The PDK used here is IHP SG13G2 with a modified .lib file: the timing, capacitance and power values were changed, while the .lef, .gds and wire RC files are unchanged. All results below are for the modified .lib, and differ from what the original PDK gives.

--- config.mk ---
export PLATFORM = ihp-sg13g2
export DESIGN_NAME = pla_risc_opcode_issuer
export DESIGN_NICKNAME = d
export VERILOG_FILES = /design/src/rtl/pla_risc_opcode_issuer.sv
export SDC_FILE = /design/constraint.sdc
export NUM_CORES = 1
export LEC_CHECK = 0
export BUFFER_PORTS_ARGS = -buffer_cell sg13g2_buf_2
export CORE_ASPECT_RATIO = 2
export CORE_MARGIN = 20
export CORE_UTILIZATION = 55
export DETAILED_ROUTE_END_ITERATION = 10
export HOLD_SLACK_MARGIN = 0.05
export LIB_FILES = /design/modified/sg13g2_stdcell_typ_1p20V_25C.lib
export PLACE_DENSITY = 0.87
export SLEW_MARGIN = 15
export SYNTH_ARGS = -nofsm -noshare
export SYNTH_HDL_FRONTEND = slang
export SYNTH_SLANG_ARGS = --single-unit
--- constraint.sdc ---
create_clock -name clk -period 0.95 [get_ports clk]
set_input_delay 0.19 -clock clk [delete_from_list [all_inputs] [get_ports clk]]
set_output_delay 0.19 -clock clk [all_outputs]
set_load 0.01 [all_outputs]
--- src/rtl/pla_risc_opcode_issuer.sv ---
// Opcode-issue sequencer: buffers encoded requests, replays each head entry for
// rpt+1 beats on x0..x7. Optional illegal-request counter under RISC_ISSUE_ILLCNT_EN.
module pla_risc_opcode_issuer #(
    parameter int DEPTH = 4
) (
    input  logic       clk,
    input  logic       rst_n,
    input  logic       in_valid,
    output logic       in_ready,
    input  logic [2:0] in_grp,
    input  logic [4:0] in_fn,
    input  logic [1:0] in_rpt,
    input  logic       flush,
    output logic       op_valid,
    input  logic       op_ready,
    output logic       x0,
    output logic       x1,
    output logic       x2,
    output logic       x3,
    output logic       x4,
    output logic       x5,
    output logic       x6,
    output logic       x7,
    output logic       err,
    output logic [7:0] ill_cnt
);
    localparam int AW = $clog2(DEPTH);
    localparam int CW = $clog2(DEPTH + 1);

    logic [9:0]    mem [DEPTH];
    logic [AW-1:0] wr_ptr;
    logic [AW-1:0] rd_ptr;
    logic [CW-1:0] count;
    logic [1:0]    beat_cnt;
    logic [9:0]    head;
    logic          accept;
    logic          illegal;
    logic          push;
    logic          beat;
    logic          pop;

    assign head     = mem[rd_ptr];
    assign in_ready = (count != CW'(DEPTH));
    assign op_valid = (count != '0);
    assign accept   = in_valid & in_ready;
    assign illegal  = (in_grp == 3'b111) & in_fn[4];
    assign push     = accept & ~illegal;
    assign beat     = op_valid & op_ready;
    assign pop      = beat & (beat_cnt == head[1:0]);

    // Gated so the pins read zero whenever no entry is presented, including in reset.
    assign {x0, x1, x2, x3, x4, x5, x6, x7} = op_valid ? head[9:2] : 8'h00;

    always_ff @(posedge clk) begin
        if (push) begin
            mem[wr_ptr] <= {in_grp, in_fn, in_rpt};
        end
    end

    always_ff @(posedge clk or negedge rst_n) begin
        if (!rst_n) begin
            wr_ptr   <= '0;
            rd_ptr   <= '0;
            count    <= '0;
            beat_cnt <= 2'd0;
            err      <= 1'b0;
        end else if (flush) begin
            wr_ptr   <= '0;
            rd_ptr   <= '0;
            count    <= '0;
            beat_cnt <= 2'd0;
            err      <= 1'b0;
        end else begin
            err <= accept & illegal;
            if (push) begin
                wr_ptr <= wr_ptr + AW'(1);
            end
            if (pop) begin
                rd_ptr   <= rd_ptr + AW'(1);
                beat_cnt <= 2'd0;
            end else if (beat) begin
                beat_cnt <= beat_cnt + 2'd1;
            end
            if (push && !pop) begin
                count <= count + CW'(1);
            end else if (pop && !push) begin
                count <= count - CW'(1);
            end
        end
    end

`ifdef RISC_ISSUE_ILLCNT_EN
    // Requests dropped in a flush cycle are discarded silently, so they are not counted.
    always_ff @(posedge clk or negedge rst_n) begin
        if (!rst_n) begin
            ill_cnt <= 8'h00;
        end else if (accept && illegal && !flush && ill_cnt != 8'hFF) begin
            ill_cnt <= ill_cnt + 8'h01;
        end
    end
`else
    assign ill_cnt = 8'h00;
`endif

endmodule

--- ihp-sg13g2_excerpts/config.mk ---
# Some lines of ihp-sg13g2/config.mk
# The design's config.mk overrides what is set with ?=.
export DONT_USE_CELLS += \
sg13g2_lgcp_1 \
sg13g2_sighold \
sg13g2_slgcp_1 \
sg13g2_dfrbp_2
export IO_PLACER_V ?= Metal2
export IO_PLACER_H ?= Metal3
export CORE_MARGIN ?= 17.5
export PLACE_DENSITY ?= 0.65
export MIN_ROUTING_LAYER    ?= Metal2
export MAX_ROUTING_LAYER    ?= Metal5
--- ihp-sg13g2_excerpts/tech.lef ---
# Some lines of ihp-sg13g2/lef/sg13g2_tech.lef
LAYER Metal1
  TYPE ROUTING ;
  DIRECTION HORIZONTAL ;
  PITCH 0.42 ;
  WIDTH 0.16 ;
END Metal1
LAYER Metal2
  TYPE ROUTING ;
  DIRECTION VERTICAL ;
  PITCH 0.48 ;
  WIDTH 0.20 ;
END Metal2
LAYER Metal3
  TYPE ROUTING ;
  DIRECTION HORIZONTAL ;
  PITCH 0.42 ;
  WIDTH 0.20 ;
END Metal3
LAYER Metal4
  TYPE ROUTING ;
  DIRECTION VERTICAL ;
  PITCH 0.48 ;
  WIDTH 0.20 ;
END Metal4
LAYER Metal5
  TYPE ROUTING ;
  DIRECTION HORIZONTAL ;
  PITCH 0.42 ;
  WIDTH 0.20 ;
END Metal5
# Some lines of ihp-sg13g2/lef/sg13g2_stdcell.lef
SITE CoreSite
  CLASS CORE ;
  SIZE 0.48 BY 3.78 ;
END CoreSite
--- ihp-sg13g2_excerpts/setRC.tcl ---
# Some lines of ihp-sg13g2/setRC.tcl
# kohm/um and pF/um, for estimates until the routed wires are extracted.
set_layer_rc -layer Metal2 -resistance 2.53519E-03 -capacitance 1.69121E-04
set_layer_rc -layer Metal3 -resistance 1.54329E-03 -capacitance 1.82832E-04
set_layer_rc -layer Metal4 -resistance 6.31424E-04 -capacitance 1.66454E-04
set_layer_rc -layer Metal5 -resistance 6.84051E-04 -capacitance 8.57431E-05
set_wire_rc -signal -resistance 2.07259E-03 -capacitance 1.73072E-04
set_wire_rc -clock -resistance 2.48603E-03 -capacitance 1.44812E-04
--- ihp-sg13g2_excerpts/modified/cells.lib ---
/* Modified .lib (not the original IHP SG13G2 values) */
/* Excerpt of the modified library that the flow read. It holds, for a selection of cell families,
   the type with the most total area after synthesis of run 1. It also covers part of the worst
   setup path after layout of run 1. Some of that path's arcs have their delay table, with only the
   index points near the path's slews and loads. Where several tables fit an arc's edges, the
   slowest sets its delay; tables that set no delay on this path are left out. The other tables are
   samples, cut to their first index points. Other cells, attributes and tables are omitted. */
/* /design/modified/sg13g2_stdcell_typ_1p20V_25C.lib (modified) */
library (sg13g2_stdcell_typ_1p20V_25C) {
  delay_model : table_lookup;
  capacitive_load_unit (1,pf);
  leakage_power_unit : "1pW";
  time_unit : "1ns";
  voltage_unit : "1V";
  input_threshold_pct_fall : 50;
  input_threshold_pct_rise : 50;
  nom_voltage : 1.2;
  output_threshold_pct_fall : 50;
  output_threshold_pct_rise : 50;
  slew_lower_threshold_pct_fall : 20;
  slew_lower_threshold_pct_rise : 20;
  slew_upper_threshold_pct_fall : 80;
  slew_upper_threshold_pct_rise : 80;
  power_lut_template (POWER_7x7ds1) {
    variable_1 : input_transition_time;
    variable_2 : total_output_net_capacitance;
  }
  lu_table_template (TIMING_DELAY_7x7ds1) {
    variable_1 : input_net_transition;
    variable_2 : total_output_net_capacitance;
  }
  power_lut_template (passive_POWER_7x1ds1) {
    variable_1 : input_transition_time;
  }
  cell (sg13g2_a21oi_1) {
    area : 9.072;
    cell_leakage_power : 99.595;
    pin (Y) {
      direction : "output";
      function : "!((A1*A2)+B1)";
      max_capacitance : 0.3;
      timing () {
        related_pin : "A1";
        timing_sense : negative_unate;
        timing_type : combinational;
        cell_rise (TIMING_DELAY_7x7ds1) {
          index_1 ("0.0186, 0.0966, 0.174");
          index_2 ("0.001, 0.0234, 0.039");
          values ( \
            "0.0272079, 0.103648, 0.155867", \
            "0.0421357, 0.122474, 0.174939", \
            "0.0503072, 0.138302, 0.191435" \
          );
        }
      }
    }
    pin (A1) {
      direction : "input";
      capacitance : 0.00262211;
    }
    pin (A2) {
      direction : "input";
      capacitance : 0.00265306;
    }
    pin (B1) {
      direction : "input";
      capacitance : 0.00250411;
    }
  }
  cell (sg13g2_and2_1) {
    area : 9.072;
    cell_leakage_power : 112.84;
    pin (X) {
      direction : "output";
      function : "(A*B)";
      max_capacitance : 0.3;
      timing () {
        related_pin : "A";
        timing_sense : positive_unate;
        timing_type : combinational;
        cell_rise (TIMING_DELAY_7x7ds1) {
          index_1 ("0.0186, 0.0966, 0.174");
          index_2 ("0.001, 0.0234");
          values ( \
            "0.0576788, 0.117521", \
            "0.0856839, 0.146373", \
            "0.104062, 0.16547" \
          );
        }
      }
    }
    pin (A) {
      direction : "input";
      capacitance : 0.00294937;
    }
    pin (B) {
      direction : "input";
      capacitance : 0.0029419;
    }
  }
  cell (sg13g2_buf_2) {
    area : 9.072;
    pin (X) {
      direction : "output";
      function : "A";
      max_capacitance : 0.6;
      timing () {
        related_pin : "A";
        timing_sense : positive_unate;
        timing_type : combinational;
        cell_fall (TIMING_DELAY_7x7ds1) {
          index_1 ("0.0186, 0.0966, 0.174");
          index_2 ("0.001, 0.0468");
          values ( \
            "0.0567744, 0.113988", \
            "0.0905157, 0.148939", \
            "0.112699, 0.172894" \
          );
        }
      }
    }
    pin (A) {
      direction : "input";
      capacitance : 0.0028288;
    }
  }
  cell (sg13g2_buf_4) {
    area : 14.5152;
    cell_leakage_power : 340.728;
    pin (X) {
      direction : "output";
      function : "A";
      max_capacitance : 1.2;
    }
    pin (A) {
      direction : "input";
      capacitance : 0.00399832;
    }
  }
  cell (sg13g2_buf_8) {
    area : 23.5872;
    pin (X) {
      direction : "output";
      function : "A";
      max_capacitance : 2.4;
      timing () {
        related_pin : "A";
        timing_sense : positive_unate;
        timing_type : combinational;
        cell_rise (TIMING_DELAY_7x7ds1) {
          index_1 ("0.0186, 0.0966");
          index_2 ("0.001, 0.1872");
          values ( \
            "0.0519595, 0.119701", \
            "0.087121, 0.155956" \
          );
        }
      }
    }
    pin (A) {
      direction : "input";
      capacitance : 0.00925104;
    }
  }
  cell (sg13g2_dfrbpq_1) {
    area : 48.9888;
    cell_leakage_power : 495.201;
    pin (Q) {
      direction : "output";
      function : "IQ";
      max_capacitance : 0.3;
    }
    pin (CLK) {
      direction : "input";
      capacitance : 0.00318513;
      internal_power () {
        rise_power (passive_POWER_7x1ds1) {
          index_1 ("0.0186, 0.0966, 0.174");
          values ( \
            "0.0148027, 0.0142851, 0.0143204" \
          );
        }
      }
    }
    pin (D) {
      direction : "input";
      capacitance : 0.00163256;
    }
    pin (RESET_B) {
      direction : "input";
      capacitance : 0.00584966;
    }
    ff (IQ,IQN) {
      clear : "RESET_B'";
      clocked_on : "CLK";
      next_state : "D";
    }
  }
  cell (sg13g2_dfrbpq_2) {
    area : 50.8032;
    pin (Q) {
      direction : "output";
      function : "IQ";
      max_capacitance : 0.6;
      timing () {
        related_pin : "CLK";
        timing_sense : non_unate;
        timing_type : rising_edge;
        cell_rise (TIMING_DELAY_7x7ds1) {
          index_1 ("0.0186, 0.0966, 0.174");
          index_2 ("0.001, 0.0468");
          values ( \
            "0.144032, 0.205751", \
            "0.176324, 0.238035", \
            "0.198415, 0.260112" \
          );
        }
      }
    }
    pin (CLK) {
      direction : "input";
      capacitance : 0.00319592;
    }
    pin (D) {
      direction : "input";
      capacitance : 0.00163677;
    }
    pin (RESET_B) {
      direction : "input";
      capacitance : 0.00590033;
    }
    ff (IQ,IQN) {
      clear : "RESET_B'";
      clocked_on : "CLK";
      next_state : "D";
    }
  }
  cell (sg13g2_inv_1) {
    area : 5.4432;
    cell_leakage_power : 66.7834;
    pin (Y) {
      direction : "output";
      function : "!(A)";
      max_capacitance : 0.3;
      timing () {
        related_pin : "A";
        timing_sense : negative_unate;
        timing_type : combinational;
        cell_rise (TIMING_DELAY_7x7ds1) {
          index_1 ("0.0186, 0.0966");
          index_2 ("0.001, 0.0234, 0.039");
          values ( \
            "0.0154235, 0.0636727, 0.0961028", \
            "0.0298751, 0.0955342, 0.129256" \
          );
        }
      }
    }
    pin (A) {
      direction : "input";
      capacitance : 0.00352696;
    }
  }
  cell (sg13g2_mux2_1) {
    area : 18.144;
    cell_leakage_power : 219.242;
    pin (X) {
      direction : "output";
      function : "(!S*A0)+(S*A1)";
      max_capacitance : 0.3;
      internal_power () {
        related_pin : "S";
        rise_power (POWER_7x7ds1) {
          index_1 ("0.0186, 0.0966");
          index_2 ("0.001, 0.0234, 0.039");
          values ( \
            "0.0121629, 0.0126729, 0.0127097", \
            "0.0120405, 0.0125246, 0.0126029" \
          );
        }
      }
    }
    pin (A0) {
      direction : "input";
      capacitance : 0.00280836;
    }
    pin (A1) {
      direction : "input";
      capacitance : 0.00291346;
    }
    pin (S) {
      direction : "input";
      capacitance : 0.00510081;
    }
  }
  cell (sg13g2_mux4_1) {
    area : 38.1024;
    pin (X) {
      direction : "output";
      function : "(A0*(!S0*!S1))+(A1*(S0*!S1))+(A2*(!S0*S1))+(A3*(S0*S1))";
      max_capacitance : 0.3;
      timing () {
        related_pin : "S0";
        timing_sense : negative_unate;
        timing_type : combinational;
        when : "(A2 * !A3 * S1)";
        cell_fall (TIMING_DELAY_7x7ds1) {
          index_1 ("0.0186, 0.0966");
          index_2 ("0.001, 0.0234, 0.039");
          values ( \
            "0.136384, 0.193045, 0.221203", \
            "0.1641, 0.220662, 0.248895" \
          );
        }
      }
    }
    pin (A0) {
      direction : "input";
      capacitance : 0.00281022;
    }
    pin (A1) {
      direction : "input";
      capacitance : 0.00278734;
    }
    pin (A2) {
      direction : "input";
      capacitance : 0.00280886;
    }
    pin (A3) {
      direction : "input";
      capacitance : 0.00287124;
    }
    pin (S0) {
      direction : "input";
      capacitance : 0.00833127;
    }
    pin (S1) {
      direction : "input";
      capacitance : 0.00506823;
    }
  }
  cell (sg13g2_nand2_1) {
    area : 7.2576;
    cell_leakage_power : 47.1224;
    pin (Y) {
      direction : "output";
      function : "!(A*B)";
      max_capacitance : 0.3;
      timing () {
        related_pin : "A";
        timing_sense : negative_unate;
        timing_type : combinational;
        cell_rise (TIMING_DELAY_7x7ds1) {
          index_1 ("0.0186, 0.0966, 0.174");
          index_2 ("0.001, 0.0234");
          values ( \
            "0.0165841, 0.063408", \
            "0.0319051, 0.0945445", \
            "0.0395509, 0.119215" \
          );
        }
      }
    }
    pin (A) {
      direction : "input";
      capacitance : 0.00372285;
    }
    pin (B) {
      direction : "input";
      capacitance : 0.00384177;
    }
  }
  cell (sg13g2_nor2b_1) {
    area : 9.072;
    cell_leakage_power : 76.8522;
    pin (Y) {
      direction : "output";
      function : "!(A+!B_N)";
      max_capacitance : 0.3;
      timing () {
        related_pin : "B_N";
        timing_sense : positive_unate;
        timing_type : combinational;
        cell_fall (TIMING_DELAY_7x7ds1) {
          index_1 ("0.0186, 0.0966");
          index_2 ("0.001, 0.0234");
          values ( \
            "0.0306429, 0.0587179", \
            "0.0480084, 0.0766974" \
          );
        }
      }
      internal_power () {
        related_pin : "B_N";
        rise_power (POWER_7x7ds1) {
          index_1 ("0.0186, 0.0966");
          index_2 ("0.001, 0.0234, 0.039");
          values ( \
            "0.00362365, 0.00376256, 0.00375264", \
            "0.0035409, 0.00371871, 0.00379651" \
          );
        }
      }
    }
    pin (A) {
      direction : "input";
      capacitance : 0.00391746;
    }
    pin (B_N) {
      direction : "input";
      capacitance : 0.00303635;
    }
  }
  cell (sg13g2_o21ai_1) {
    area : 9.072;
    cell_leakage_power : 75.984;
    pin (Y) {
      direction : "output";
      function : "!((A1+A2)*B1)";
      max_capacitance : 0.3;
      timing () {
        related_pin : "A1";
        timing_sense : negative_unate;
        timing_type : combinational;
        cell_rise (TIMING_DELAY_7x7ds1) {
          index_1 ("0.0186, 0.0966, 0.174");
          index_2 ("0.001, 0.0234, 0.039");
          values ( \
            "0.05481, 0.183374, 0.271407", \
            "0.0781856, 0.209946, 0.298211", \
            "0.0933849, 0.232687, 0.321275" \
          );
        }
      }
    }
    pin (A1) {
      direction : "input";
      capacitance : 0.0034727;
    }
    pin (A2) {
      direction : "input";
      capacitance : 0.00344082;
    }
    pin (B1) {
      direction : "input";
      capacitance : 0.00330592;
    }
  }
  cell (sg13g2_or4_1) {
    area : 14.5152;
    cell_leakage_power : 103.01;
    pin (X) {
      direction : "output";
      function : "(A+B+C+D)";
      max_capacitance : 0.3;
      timing () {
        related_pin : "A";
        timing_sense : positive_unate;
        timing_type : combinational;
        cell_rise (TIMING_DELAY_7x7ds1) {
          index_1 ("0.0186, 0.0966");
          index_2 ("0.001, 0.0234, 0.039");
          values ( \
            "0.0439075, 0.0891742, 0.117894", \
            "0.0719095, 0.117077, 0.145807" \
          );
        }
      }
    }
    pin (A) {
      direction : "input";
      capacitance : 0.00227731;
    }
    pin (B) {
      direction : "input";
      capacitance : 0.00219749;
    }
    pin (C) {
      direction : "input";
      capacitance : 0.00216866;
    }
    pin (D) {
      direction : "input";
      capacitance : 0.00209642;
    }
  }
  cell (sg13g2_tiehi) {
    area : 7.2576;
    cell_leakage_power : 52.2595;
    pin (L_HI) {
      direction : "output";
      function : "1";
    }
  }
  cell (sg13g2_xnor2_1) {
    area : 14.5152;
    cell_leakage_power : 216.191;
    pin (Y) {
      direction : "output";
      function : "!(A^B)";
      max_capacitance : 0.3;
      timing () {
        related_pin : "A";
        timing_sense : non_unate;
        timing_type : combinational;
        cell_rise (TIMING_DELAY_7x7ds1) {
          index_1 ("0.0186, 0.0966");
          index_2 ("0.001, 0.0234");
          values ( \
            "0.0500444, 0.171502", \
            "0.0753828, 0.201096" \
          );
        }
      }
    }
    pin (A) {
      direction : "input";
      capacitance : 0.00640884;
    }
    pin (B) {
      direction : "input";
      capacitance : 0.00580067;
    }
  }
}
# results with the modified .lib
## Use of the excerpt's cells after synthesis of run 1

Cells by type:

| library cell | count | area of all instances (µm²) |
|---|---|---|
| dfrbpq_1 | 50 | 2449.4 |
| mux2_1 | 40 | 725.8 |
| mux4_1 | 10 | 381.0 |
| nor2b_1 | 12 | 108.9 |
| xnor2_1 | 7 | 101.6 |
| buf_4 | 5 | 72.6 |
| buf_8 | 3 | 70.8 |
| a21oi_1 | 4 | 36.3 |
| and2_1 | 4 | 36.3 |
| nand2_1 | 4 | 29.0 |
| o21ai_1 | 2 | 18.1 |
| inv_1 | 3 | 16.3 |
| or4_1 | 1 | 14.5 |
| buf_2 | 1 | 9.1 |
| tiehi | 1 | 7.3 |
| other types (17) | 36 | 359.3 |
| total | 183 | 4436.2 |

## Worst setup path after layout of run 1, arc by arc

Extracted parasitics: loads include the wires, and delays are computed at the effective capacitance, not at the whole load.

- Kind: reg2out
- Launch clock arrival: 0.2202 ns

Arc by arc:

| library cell | pins | transitions | wire delay to the input (ns) | input slew (ns) | fanout | output load (pF) | cell delay (ns) |
|---|---|---|---|---|---|---|---|
| dfrbpq_2 | CLK to Q | rise to rise | 0.0000 | 0.0486 | 4 | 0.0387 | 0.2069 |
| buf_8 | A to X | rise to rise | 0.0003 | 0.0761 | 8 | 0.0911 | 0.1098 |
| mux4_1 | S0 to X | rise to fall | 0.0023 | 0.0546 | 1 | 0.0097 | 0.1712 |
| nor2b_1 | B_N to Y | fall to fall | 0.0002 | 0.0403 | 1 | 0.0034 | 0.0385 |
| buf_2 | A to X | fall to fall | 0.0000 | 0.0130 | 1 | 0.0125 | 0.0686 |

- Arrival time: 0.8181 ns
- Data required time: 0.7600 ns
- Slack: -0.0581 ns

# results with the modified .lib
==> summary.md, run 1 <==
| Metric | Value |
|---|---|
| Die Wd | 104 um |
| P_leak | 157 nW |
| Clock Latency Late Sink | roughly 0.22 ns |
| Root Driver | buf_4 |
| Synth top area share | 0.552 |
| Dpl hpwl | 5500 um |
| Finished Core Util | 0.707 |
| Max Cap Viol | 0 |
| Via count | between 1,500 and 2,000 |
| Worst min path class | in -> reg |
| RSZ-0062 raised after global routing | yes |
| WP data arrival | about 0.82 ns |
| Tot GR Track Use | 0.0618 |
| H-tree levels | 3 |
| Register area share after synthesis | 0.552 |
| Area leader, netlist | dfrbpq_1 |
| CP Capture Type | output pin |
| Core area | 7610 sq um |
| Largest net degree at the start of global routing | 9 |
| Initial DRT Pass Iterations | 4 |
| Row count | 32 |
| Worst EP required | roughly 0.76 ns |
| Iteration-0 DRC Markers | 82 |
| Fin crit period | 1.01 ns |
| CTS clk-pin slew, worst paths | 0.05 ns |
| GRT overflow | 0 |
| Clock buffer count from CTS | 9 |
| Routed WL per cell | 25.8 um |
| Fin. max-slew vios | 0 |
| Slew @ Worst Pin | 0.151 ns |
| Routed wire length | 7320 um |
| Run status | finished with violations |
| Max-fanout violation count | 0 |
| Die height | 167 um |
| First-pass GRT wire length | 11,200 um |
| Failing checks | setup timing |
| Io pins | 34 |
| Hold path start | in_valid |
| Ant. Diodes | 0 |
| Port Buf Inserts | 25 |
| Power per cell area | around 1400 nW/um^2 |
| Relative slew slack | 0.940 |
| Well-Tap Cells | 0 |
| Synth Area per Inst | 24.2 sq um |
| Worst Skew | 0.00774 ns |
| Crit Path Class | reg -> out |
| CP Max Fanout | 8 |
| CTS Buffer Depth | 2 |
| Starting Density | 0.583 |
| Startpoint Class | register |
| Layout Area Growth over Synthesis | 21.2% |
| TritonCTS clock tree | built |
| Via density | roughly 5.6 |
| Post-DRT Antenna Nets | 0 |
| Syn Std Cell Area | approximately 4400 sq um |
| Final setup fails | 15 |
| RR Startpoint | rd_ptr[0] |
| Vias in the first global route | 1,662 |
| Yosys reg bits | 50 |
| Hold Fails Final Rpt | 0 |
| DRC | 0 |
| Gate Count Post-Synth | 183 |
| Share of cells above drive strength 1 | 0.232 |
| Synth Warn # | 1 |
| RePlAce Congestion | between 0.4 and 0.5 |
| Top cells by area, synth | dfrbpq_1 (55%), mux2_1 (16%), mux4_1 (8.6%) |
| Clock sinks | 50 |
| Max Clock Freq | about 0.99 GHz |
| Place WS | -0.0126 ns |
| Die footprint | roughly 17,000 sq um |
| Final Cycle Share | 1.06 |
| Peak VDD IR | between 10 and 15 mV |
| Worst Setup Slack, final | -0.0581 ns |
| Synth cell types | 32 |
| Nets | 295 |
| Initial antenna violation count | 0 |
| CP Launch Point | rd_ptr[0] |
## cell usage in the layout, fill, tap and decap left out, drive strengths merged, types with 6 or more instances in the layout
| master | instances |
|---|---|
| buf | 67 |
| dfrbpq | 50 |
| inv | 9 |
| mux2 | 40 |
| mux4 | 10 |
| nand2 | 6 |
| nor2b | 14 |
| tiehi | 40 |
| tielo | 8 |
| xnor2 | 7 |
## sequential cells by signal, indices dropped and copies added, names as in the netlist
| signal | flops |
|---|---|
| mem | 40 |
| wr_ptr | 2 |
| err | 1 |
| count | 3 |
| beat_cnt | 2 |
| rd_ptr | 2 |
## synth_stat cells, drive strengths merged
master and number:
nand3b 1, inv 3, nor4 1, xnor2 7, dfrbpq 50, nand2b 3
and4 1, or2 1, mux4 10, o21ai 2, nor3 4, a221oi 1
tielo 1, xor2 1, or4 1, tiehi 1, nand3 3, nor2b 14
nor2 4, mux2 40, and2 4, nand4 2, nand2 6, a21oi 4
buf 18
## per-layer routing
metal	wire length [um]	share of wire	global-route usage
Metal2	4250	0.58	0.175
Metal3	2800	0.38	0.0827
Metal4	259	0.035	0.00139
Metal5	11	0.0015	0
## cells by family (layout without fill, tap and decap cells)
kind of cell / Yosys count / after routing / share of synthesized area
other: 2 / 48 / 0.00327
AND/OR/NAND/NOR: 45 / 45 / 0.101
AO/OA/AOI/OAI: 7 / 7 / 0.0155
flip-flops: 50 / 50 / 0.552
multiplexers: 50 / 50 / 0.249
buffers and inverters: 21 / 76 / 0.0528
XOR/XNOR: 8 / 8 / 0.0262
## critical path: stages, from the launching register on
cell and delay, ns:
dfrbpq_2 0.21, buf_8 0.11, mux4_1 0.17, nor2b_1 0.04, buf_2 0.07
## what timing repair did
action	in CTS	in global routing
hold buffers	0	0
pin swaps	1	5
setup buffers	2	5
gates cloned	0	0
resized for setup	12	9
setup endpoints to repair	12	16
## layout make-up
type                            count  area, sq um
Fill cell                         335         2230
Inverter                            3         21.8
Timing Repair Buffer               58          642
Multi-Input combinational cell    110         1750
Clock inverter                      6         32.7
Sequential cell                    50         2450
Clock buffer                        9          131
Tie cell                           48          348
## final timing paths
kind	end	slack [ns]	cells past startpoint
min in group asynchronous	err	0.13	1
hold reg to reg	mem[3][1]	0.26	1
max in group asynchronous	beat_cnt[1]	0.62	2
setup reg to reg	rd_ptr[1]	-0.05	7
setup / recovery	x0	-0.06	4
hold / removal	err	0.1	3
## where the power goes
part | switching (mW) | total, mW | internal, mW
Combinational | 0.460 | 1.44 | 0.976
Clock | 0.512 | 1.02 | 0.504
Sequential | 0.250 | 5.17 | 4.92
Total | 1.22 | 7.62 | 6.40
## stage by stage
step / std cells / instance area (sq um) / setup TNS (ns) / total power, mW / hold slack (ns)
finish: 284 / 5380 / -0.592 / 7.62 / 0.0981
global route: 284 / 5380 / -2.07 / 7.85 / 0.0814
CTS: 279 / 5280 / -0.500 / 7.56 / 0.0899
detailed placement: 262 / 5050 / -0.110 / 6.54 / 0.247
global placement: 262 / 5050 / -0.0281 / 6.49 / 0.246
floorplan: 229 / 4770 / 0 / 6.15 / 0.238
Power figures use the tool's default switching activity.
==> run 2: changes to the inputs <==
--- a/config.mk
+++ b/config.mk
@@ -13,6 +13,7 @@
 export HOLD_SLACK_MARGIN = 0.05
 export LIB_FILES = /design/modified/sg13g2_stdcell_typ_1p20V_25C.lib
 export PLACE_DENSITY = 0.87
+export SKIP_CTS_REPAIR_TIMING = 1
 export SLEW_MARGIN = 15
 export SYNTH_ARGS = -nofsm -noshare
 export SYNTH_HDL_FRONTEND = slang
# results with the modified .lib
==> run 2 against run 1 <==
Net effect: the run still ends with setup timing unresolved; clock power about the same; highest routed layer is now Metal4; first-iteration DRC count down 6.1%; routed wire length up 0.86%; core utilization up 0.48 points; maximum frequency down 0.27%; die area unchanged; via count up 3.0%; sequential share of layout area down 0.31 points; cell count up 1.4%.
==> summary.md, run 2 (synthesis results as in run 1) <==
| Metric | Value |
|---|---|
| Run status | finished with violations |
| Io pins | 34 |
| Max Clock Freq | approximately 1 GHz |
| Core area | ~7600 sq um |
| Worst Setup Slack, final | -0.0608 ns |
| CP Capture Type | output pin |
| Die footprint | 17,300 sq um |
| Fin. max-slew vios | 0 |
| Clock buffer count from CTS | 9 |
| Worst Skew | 0.00583 ns |
| Hold path depth | 3 |
| Via density | between 5 and 6 |
| Pwr Total | 7.64 mW |
| Port Buf Inserts | 25 |
| Crit path to | x0 |
| Via count | 1,642 |
| First-pass GRT wire length | ~11,000 um |
| Dpl hpwl | 5500 um |
| RSZ-0062 raised after global routing | yes |
| FF-to-FF setup slack | -0.02 ns |
| Crit Path Class | reg -> out |
| Largest net degree at the start of global routing | 9 |
| Fin crit period | 1.01 ns |
| Post-DRT Antenna Nets | 0 |
| Share of cells above drive strength 1 | 0.226 |
| Largest register FFs | 40 |
| Failing checks | setup timing |
| Fin area | 5410 sq um |
| Peak VDD IR | between 10 and 15 mV |
| Routed wire length | 7380 um |
| Max Cap Viol | 0 |
| RR Startpoint | rd_ptr[0] |
| Finished Core Util | 0.712 |
| Hold Fails Final Rpt | 0 |
| Routed WL per cell | 25.6 um |
| Reg-to-reg endpoint | count[1] |
| Initial antenna violation count | 0 |
| Commonest cells after routing, fill and taps aside | dfrbpq_1 (47), mux2_1 (40), tiehi (40) |
| Iteration-0 DRC Markers | 77 |
| Startpoint Class | register |
| Power per cell area | 1410 nW/um^2 |
| RePlAce Congestion | 0.493 |
| DRC | 0 |
| Clock sinks | 50 |
| Die Wd | 104 um |
| Nets | between 200 and 300 |
| Relative slew slack | 0.943 |
| Place WS | -0.0126 ns |
| Largest Register | mem |
| Ant. Diodes | 0 |
| CP Max Fanout | 8 |
| H-tree levels | 3 |
| Final std cells w/o fill | 288 |
| GRT overflow | 0 |
| WP data arrival | 0.82 ns |
| Commonest non-fill, non-tap cell in the layout | dfrbpq_1 |
| Max-fanout violation count | 0 |
| Well-Tap Cells | 0 |
| Slew @ Worst Pin | 0.143 ns |
| Worst EP required | 0.76 ns |
| P_leak | 156 nW |
| Final Cycle Share | 1.06 |
| Final setup fails | 9 |
| Root Driver | buf_4 |
| Worst Reg-to-Reg Cells | 7 |
| Dpl cells | ~260 |
| Final TNS setup | -0.424 ns |
| CTS clk-pin slew, worst paths | 0.05 ns |
| Layout Area Growth over Synthesis | 22.0% |
| Min Hold Slack | 0.0995 ns |
| Die height | 167 um |
| Worst min path class | in -> reg |
| Clock Latency Late Sink | 0.22 ns |
| Post-DP Area | just over 5000 sq um |
| Tot GR Track Use | 0.0612 |
| Row count | 32 |
| Top flop regs | mem: 40 flops, count: 3 flops |
| TritonCTS clock tree | built |
| Starting Density | 0.583 |
| CTS Buffer Depth | 2 |
| Vias in the first global route | 1,649 |
| CP Launch Point | rd_ptr[0] |
| Initial DRT Pass Iterations | 4 |
[run 2: final cells by class]
class	count	area, sq um
multi-input combinational	110	1750
clock inverter	6	32.7
fill	333	2190
sequential	50	2450
clock buffer	9	131
timing repair buffer	62	680
inverter	3	16.3
tie	48	348
[run 2: layer usage]
layer   wire [um]  vias to the layer above  GRT usage
Metal5          0                        -          0
Metal4        188                        0   0.000278
Metal3       2860                       37     0.0816
Metal2       4330                      754      0.175
Metal1          -                      851          -
[run 2: worst min path at each step]
stage,endpoint,slack (ns),start
after floorplan,mem[1][1],0.24,mem[1][1]
after global placement,mem[2][7],0.25,mem[2][7]
after detailed placement,mem[0][0],0.25,mem[0][0]
after CTS,err,0.09,in_valid
after global routing,err,0.08,in_valid
final,err,0.1,in_valid
[run 2: power by group]
group	total (mW)	internal (mW)	switching, mW
logic	1.45	0.990	0.463
clock network	1.01	0.504	0.508
registers	5.17	4.92	0.248
total	7.64	6.42	1.22
[run 2: worst max-delay path, cell delays in order, from the launching register on]
cell and delay [ns]:
dfrbpq_2 0.21, buf_8 0.11, mux4_1 0.17, nor2b_1 0.04, buf_2 0.07
==> run 3: changes to the inputs <==
--- a/config.mk
+++ b/config.mk
@@ -5,6 +5,7 @@
 export SDC_FILE = /design/constraint.sdc
 export NUM_CORES = 1
 export LEC_CHECK = 0
+export ABC_AREA = 1
 export BUFFER_PORTS_ARGS = -buffer_cell sg13g2_buf_2
 export CORE_ASPECT_RATIO = 2
 export CORE_MARGIN = 20
@@ -12,7 +13,7 @@
 export DETAILED_ROUTE_END_ITERATION = 10
 export HOLD_SLACK_MARGIN = 0.05
 export LIB_FILES = /design/modified/sg13g2_stdcell_typ_1p20V_25C.lib
-export PLACE_DENSITY = 0.87
+export PLACE_DENSITY = 0.86
 export SKIP_CTS_REPAIR_TIMING = 1
 export SLEW_MARGIN = 15
 export SYNTH_ARGS = -nofsm -noshare
# results with the modified .lib
==> run 3 against run 2 <==
Net effect: the run still ends with setup timing unresolved; flip-flop and latch count did not move; global-route usage grew 0.67 points; synthesized cell count increased by 60%; non-clock buffer count increased by 3; sequential power is 10% higher; worst setup slack worse by 0.020 ns; largest power group unchanged; worst hold slack worse by 0.025 ns; sequential share of layout area down 2.5 points; synthesized area increased by 6.4%; die area up 4.4%; maximum frequency down 2.0%; via count increased by 32%; critical path type unchanged.
==> summary.md, run 3 <==
| Metric | Value |
|---|---|
| Top cells by area, synth | dfrbpq_1 (52%), a21oi_1 (11%), nor2_1 (6.5%) |
| Die height | 171 um |
| Initial DRT Pass Iterations | 4 |
| Well-Tap Cells | 0 |
| Finished Core Util | 0.705 |
| Hold Fails Final Rpt | 0 |
| Worst Skew | 0.00196 ns |
| Register area share after synthesis | 0.519 |
| Worst Setup Slack, final | -0.0813 ns |
| TritonCTS clock tree | built |
| Initial antenna violation count | 0 |
| Clock buffer count from CTS | 9 |
| Synth cell types | 29 |
| P_leak | 170 nW |
| Power per cell area | ~1700 nW/um^2 |
| Startpoint Class | register |
| Synth top cells by count | a21oi_1 (56), dfrbpq_1 (50), nor2_1 (42) |
| Vias in the first global route | 1,997 |
| Io pins | 34 |
| Dpl hpwl | 6630 um |
| Nets | 408 |
| DRC | 0 |
| Metal3 WL | 2930 um |
| GRT busiest layer | Metal2 |
| RePlAce Congestion | 0.497 |
| Iteration-0 DRC Markers | 139 |
| Gate Count Post-Synth | between 200 and 300 |
| Syn Std Cell Area | 4720 sq um |
| Clock Latency Late Sink | 0.22 ns |
| Area of the multi-input gates | 1780 sq um |
| Largest net degree at the start of global routing | 9 |
| Largest register FFs | 40 |
| Worst min path class | in -> reg |
| CTS Buffer Depth | 2 |
| Row count | 33 |
| Max Cap Viol | 0 |
| Metal4 routed WL | 362 um |
| Synth top area share | 0.519 |
| Die Wd | approximately 110 um |
| Metal3 usage | 0.0797 |
| RSZ-0062 raised after global routing | yes |
| Share of cells above drive strength 1 | 0.212 |
| Largest Register | mem |
| Failing checks | setup timing |
| Final setup fails | 11 |
| Final Cycle Share | 1.09 |
| GRT overflow | 0 |
| Metal2 WL | 5290 um |
| Metal4 Track Usage GR | 0 |
| Fillers | about 370 |
| WP data arrival | 0.84 ns |
| Dpl cells | ~370 |
| Max-fanout violation count | 0 |
| Starting Density | 0.580 |
| Die footprint | 18,000 sq um |
| Max Clock Freq | 0.970 GHz |
| Yosys reg bits | 50 |
| Crit Path Class | reg -> out |
| Area leader, netlist | dfrbpq_1 |
| GR Layer Usage Metal2 | 0.209 |
| Routed WL per cell | 21.6 um |
| Tot GR Track Use | 0.0679 |
| Commonest cells after routing, fill and taps aside | a21oi_1 (49), dfrbpq_1 (46), nor2_1 (42) |
| Run status | finished with violations |
| H-tree levels | 3 |
| CP Capture Type | output pin |
| Worst EP required | about 0.76 ns |
| Clock sinks | 50 |
| Top flop regs | mem: 40 flops, count: 3 flops |
| Final std cells w/o fill | 397 |
| Synth Area per Inst | about 16 sq um |
| Core area | 8140 sq um |
| Routed wire length | between 8000 and 9000 um |
| Top_reg_cell synth | dfrbpq_1 |
| Port Buf Inserts | 25 |
| Root Driver | buf_4 |
| CTS clk-pin slew, worst paths | 0.05 ns |
| Slew @ Worst Pin | between 0.15 and 0.2 ns |
| Most common cell in the netlist | a21oi_1 |
| Fin crit period | 1.03 ns |
| Fin. max-slew vios | 0 |
| Ant. Diodes | 0 |
| First-pass GRT wire length | 13,000 um |
| FF+latch area | around 2500 sq um |
| Post-DRT Antenna Nets | 0 |
| Via count | 2,172 |
| Commonest non-fill, non-tap cell in the layout | a21oi_1 |
| Layout Area Growth over Synthesis | 21.5% |
| Relative slew slack | 0.929 |
| Peak VDD IR | 25.0 mV |
| Via density | 5.47 |
| CP Max Fanout | 8 |
| Synth Warn # | 1 |
run 3: changes by cell type after synthesis, sizes merged, moves of 10 or more:
cell	change
mux4	-10
mux2	-24
o21ai	+16
inv	+37
nor2	+43
nor2b	-11
a21oi	+53
run 3: logic make-up (layout without fill, tap and decap cells):
kind of cell,count (synthesis),in the layout,share of synthesized area
AND/OR/NAND/NOR,82,82,0.145
AO/OA/AOI/OAI,80,80,0.158
buffers and inverters,61,120,0.108
flip-flops,50,50,0.519
multiplexers,16,16,0.0630
other,2,48,0.00307
XOR/XNOR,1,1,0.00307
run 3: cell type report:
cell class | instances | area share
flip-flops and latches | 50 | 0.428
inverters | 40 | 0.0411
tie cells | 48 | 0.0607
clock inverters | 6 | 0.00569
clock buffers | 9 | 0.0228
multi-input cells | 179 | 0.311
repair buffers | 65 | 0.131
run 3: worst paths after layout:
| check | startpoint | to | slack [ns] | cells past startpoint |
|---|---|---|---|---|
| worst min register to register | beat_cnt[0] | beat_cnt[0] | 0.23 | 2 |
| max in group asynchronous | rst_n | wr_ptr[1] | 0.63 | 2 |
| worst max register to register | rd_ptr[0] | count[2] | -0.01 | 12 |
| min in group asynchronous | rst_n | beat_cnt[1] | 0.13 | 1 |
| worst min-delay path | flush | count[2] | 0.07 | 2 |
| worst max-delay path | rd_ptr[0] | x3 | -0.08 | 7 |
run 3: metrics by stage:
stage                     area (sq um)  setup TNS, ns  worst slack [ns]  hold WS [ns]  power (mW)
after global routing              5740          -1.22            -0.138        0.0573        9.87
after floorplan                   5050              0             0.148         0.203        7.30
after global placement            5270              0            0.0360         0.208        7.88
after detailed placement          5290        -0.0107          -0.00695         0.215        8.00
after CTS                         5450          -1.73            -0.255        0.0674        9.00
final                             5740         -0.496           -0.0813        0.0744        9.48
run 3: where the power goes:
group / switching [mW] / internal (mW)
logic: 1.27 / 1.50
clock network: 0.503 / 0.504
registers: 0.307 / 5.39
run 3: per-layer routing:
layer	part of all wire	vias up
Metal2	0.62	952
Metal1	-	1144
Metal4	0.042	0
Metal5	0	-
Metal3	0.34	76
run 3: critical path, stage by stage (launching register included):
cell	delay, ns
dfrbpq_2	0.19
buf_8	0.08
buf_16	0.07
buf_16	0.07
a21oi_2	0.04
o21ai_1	0.05
a21oi_1	0.05
buf_2	0.09
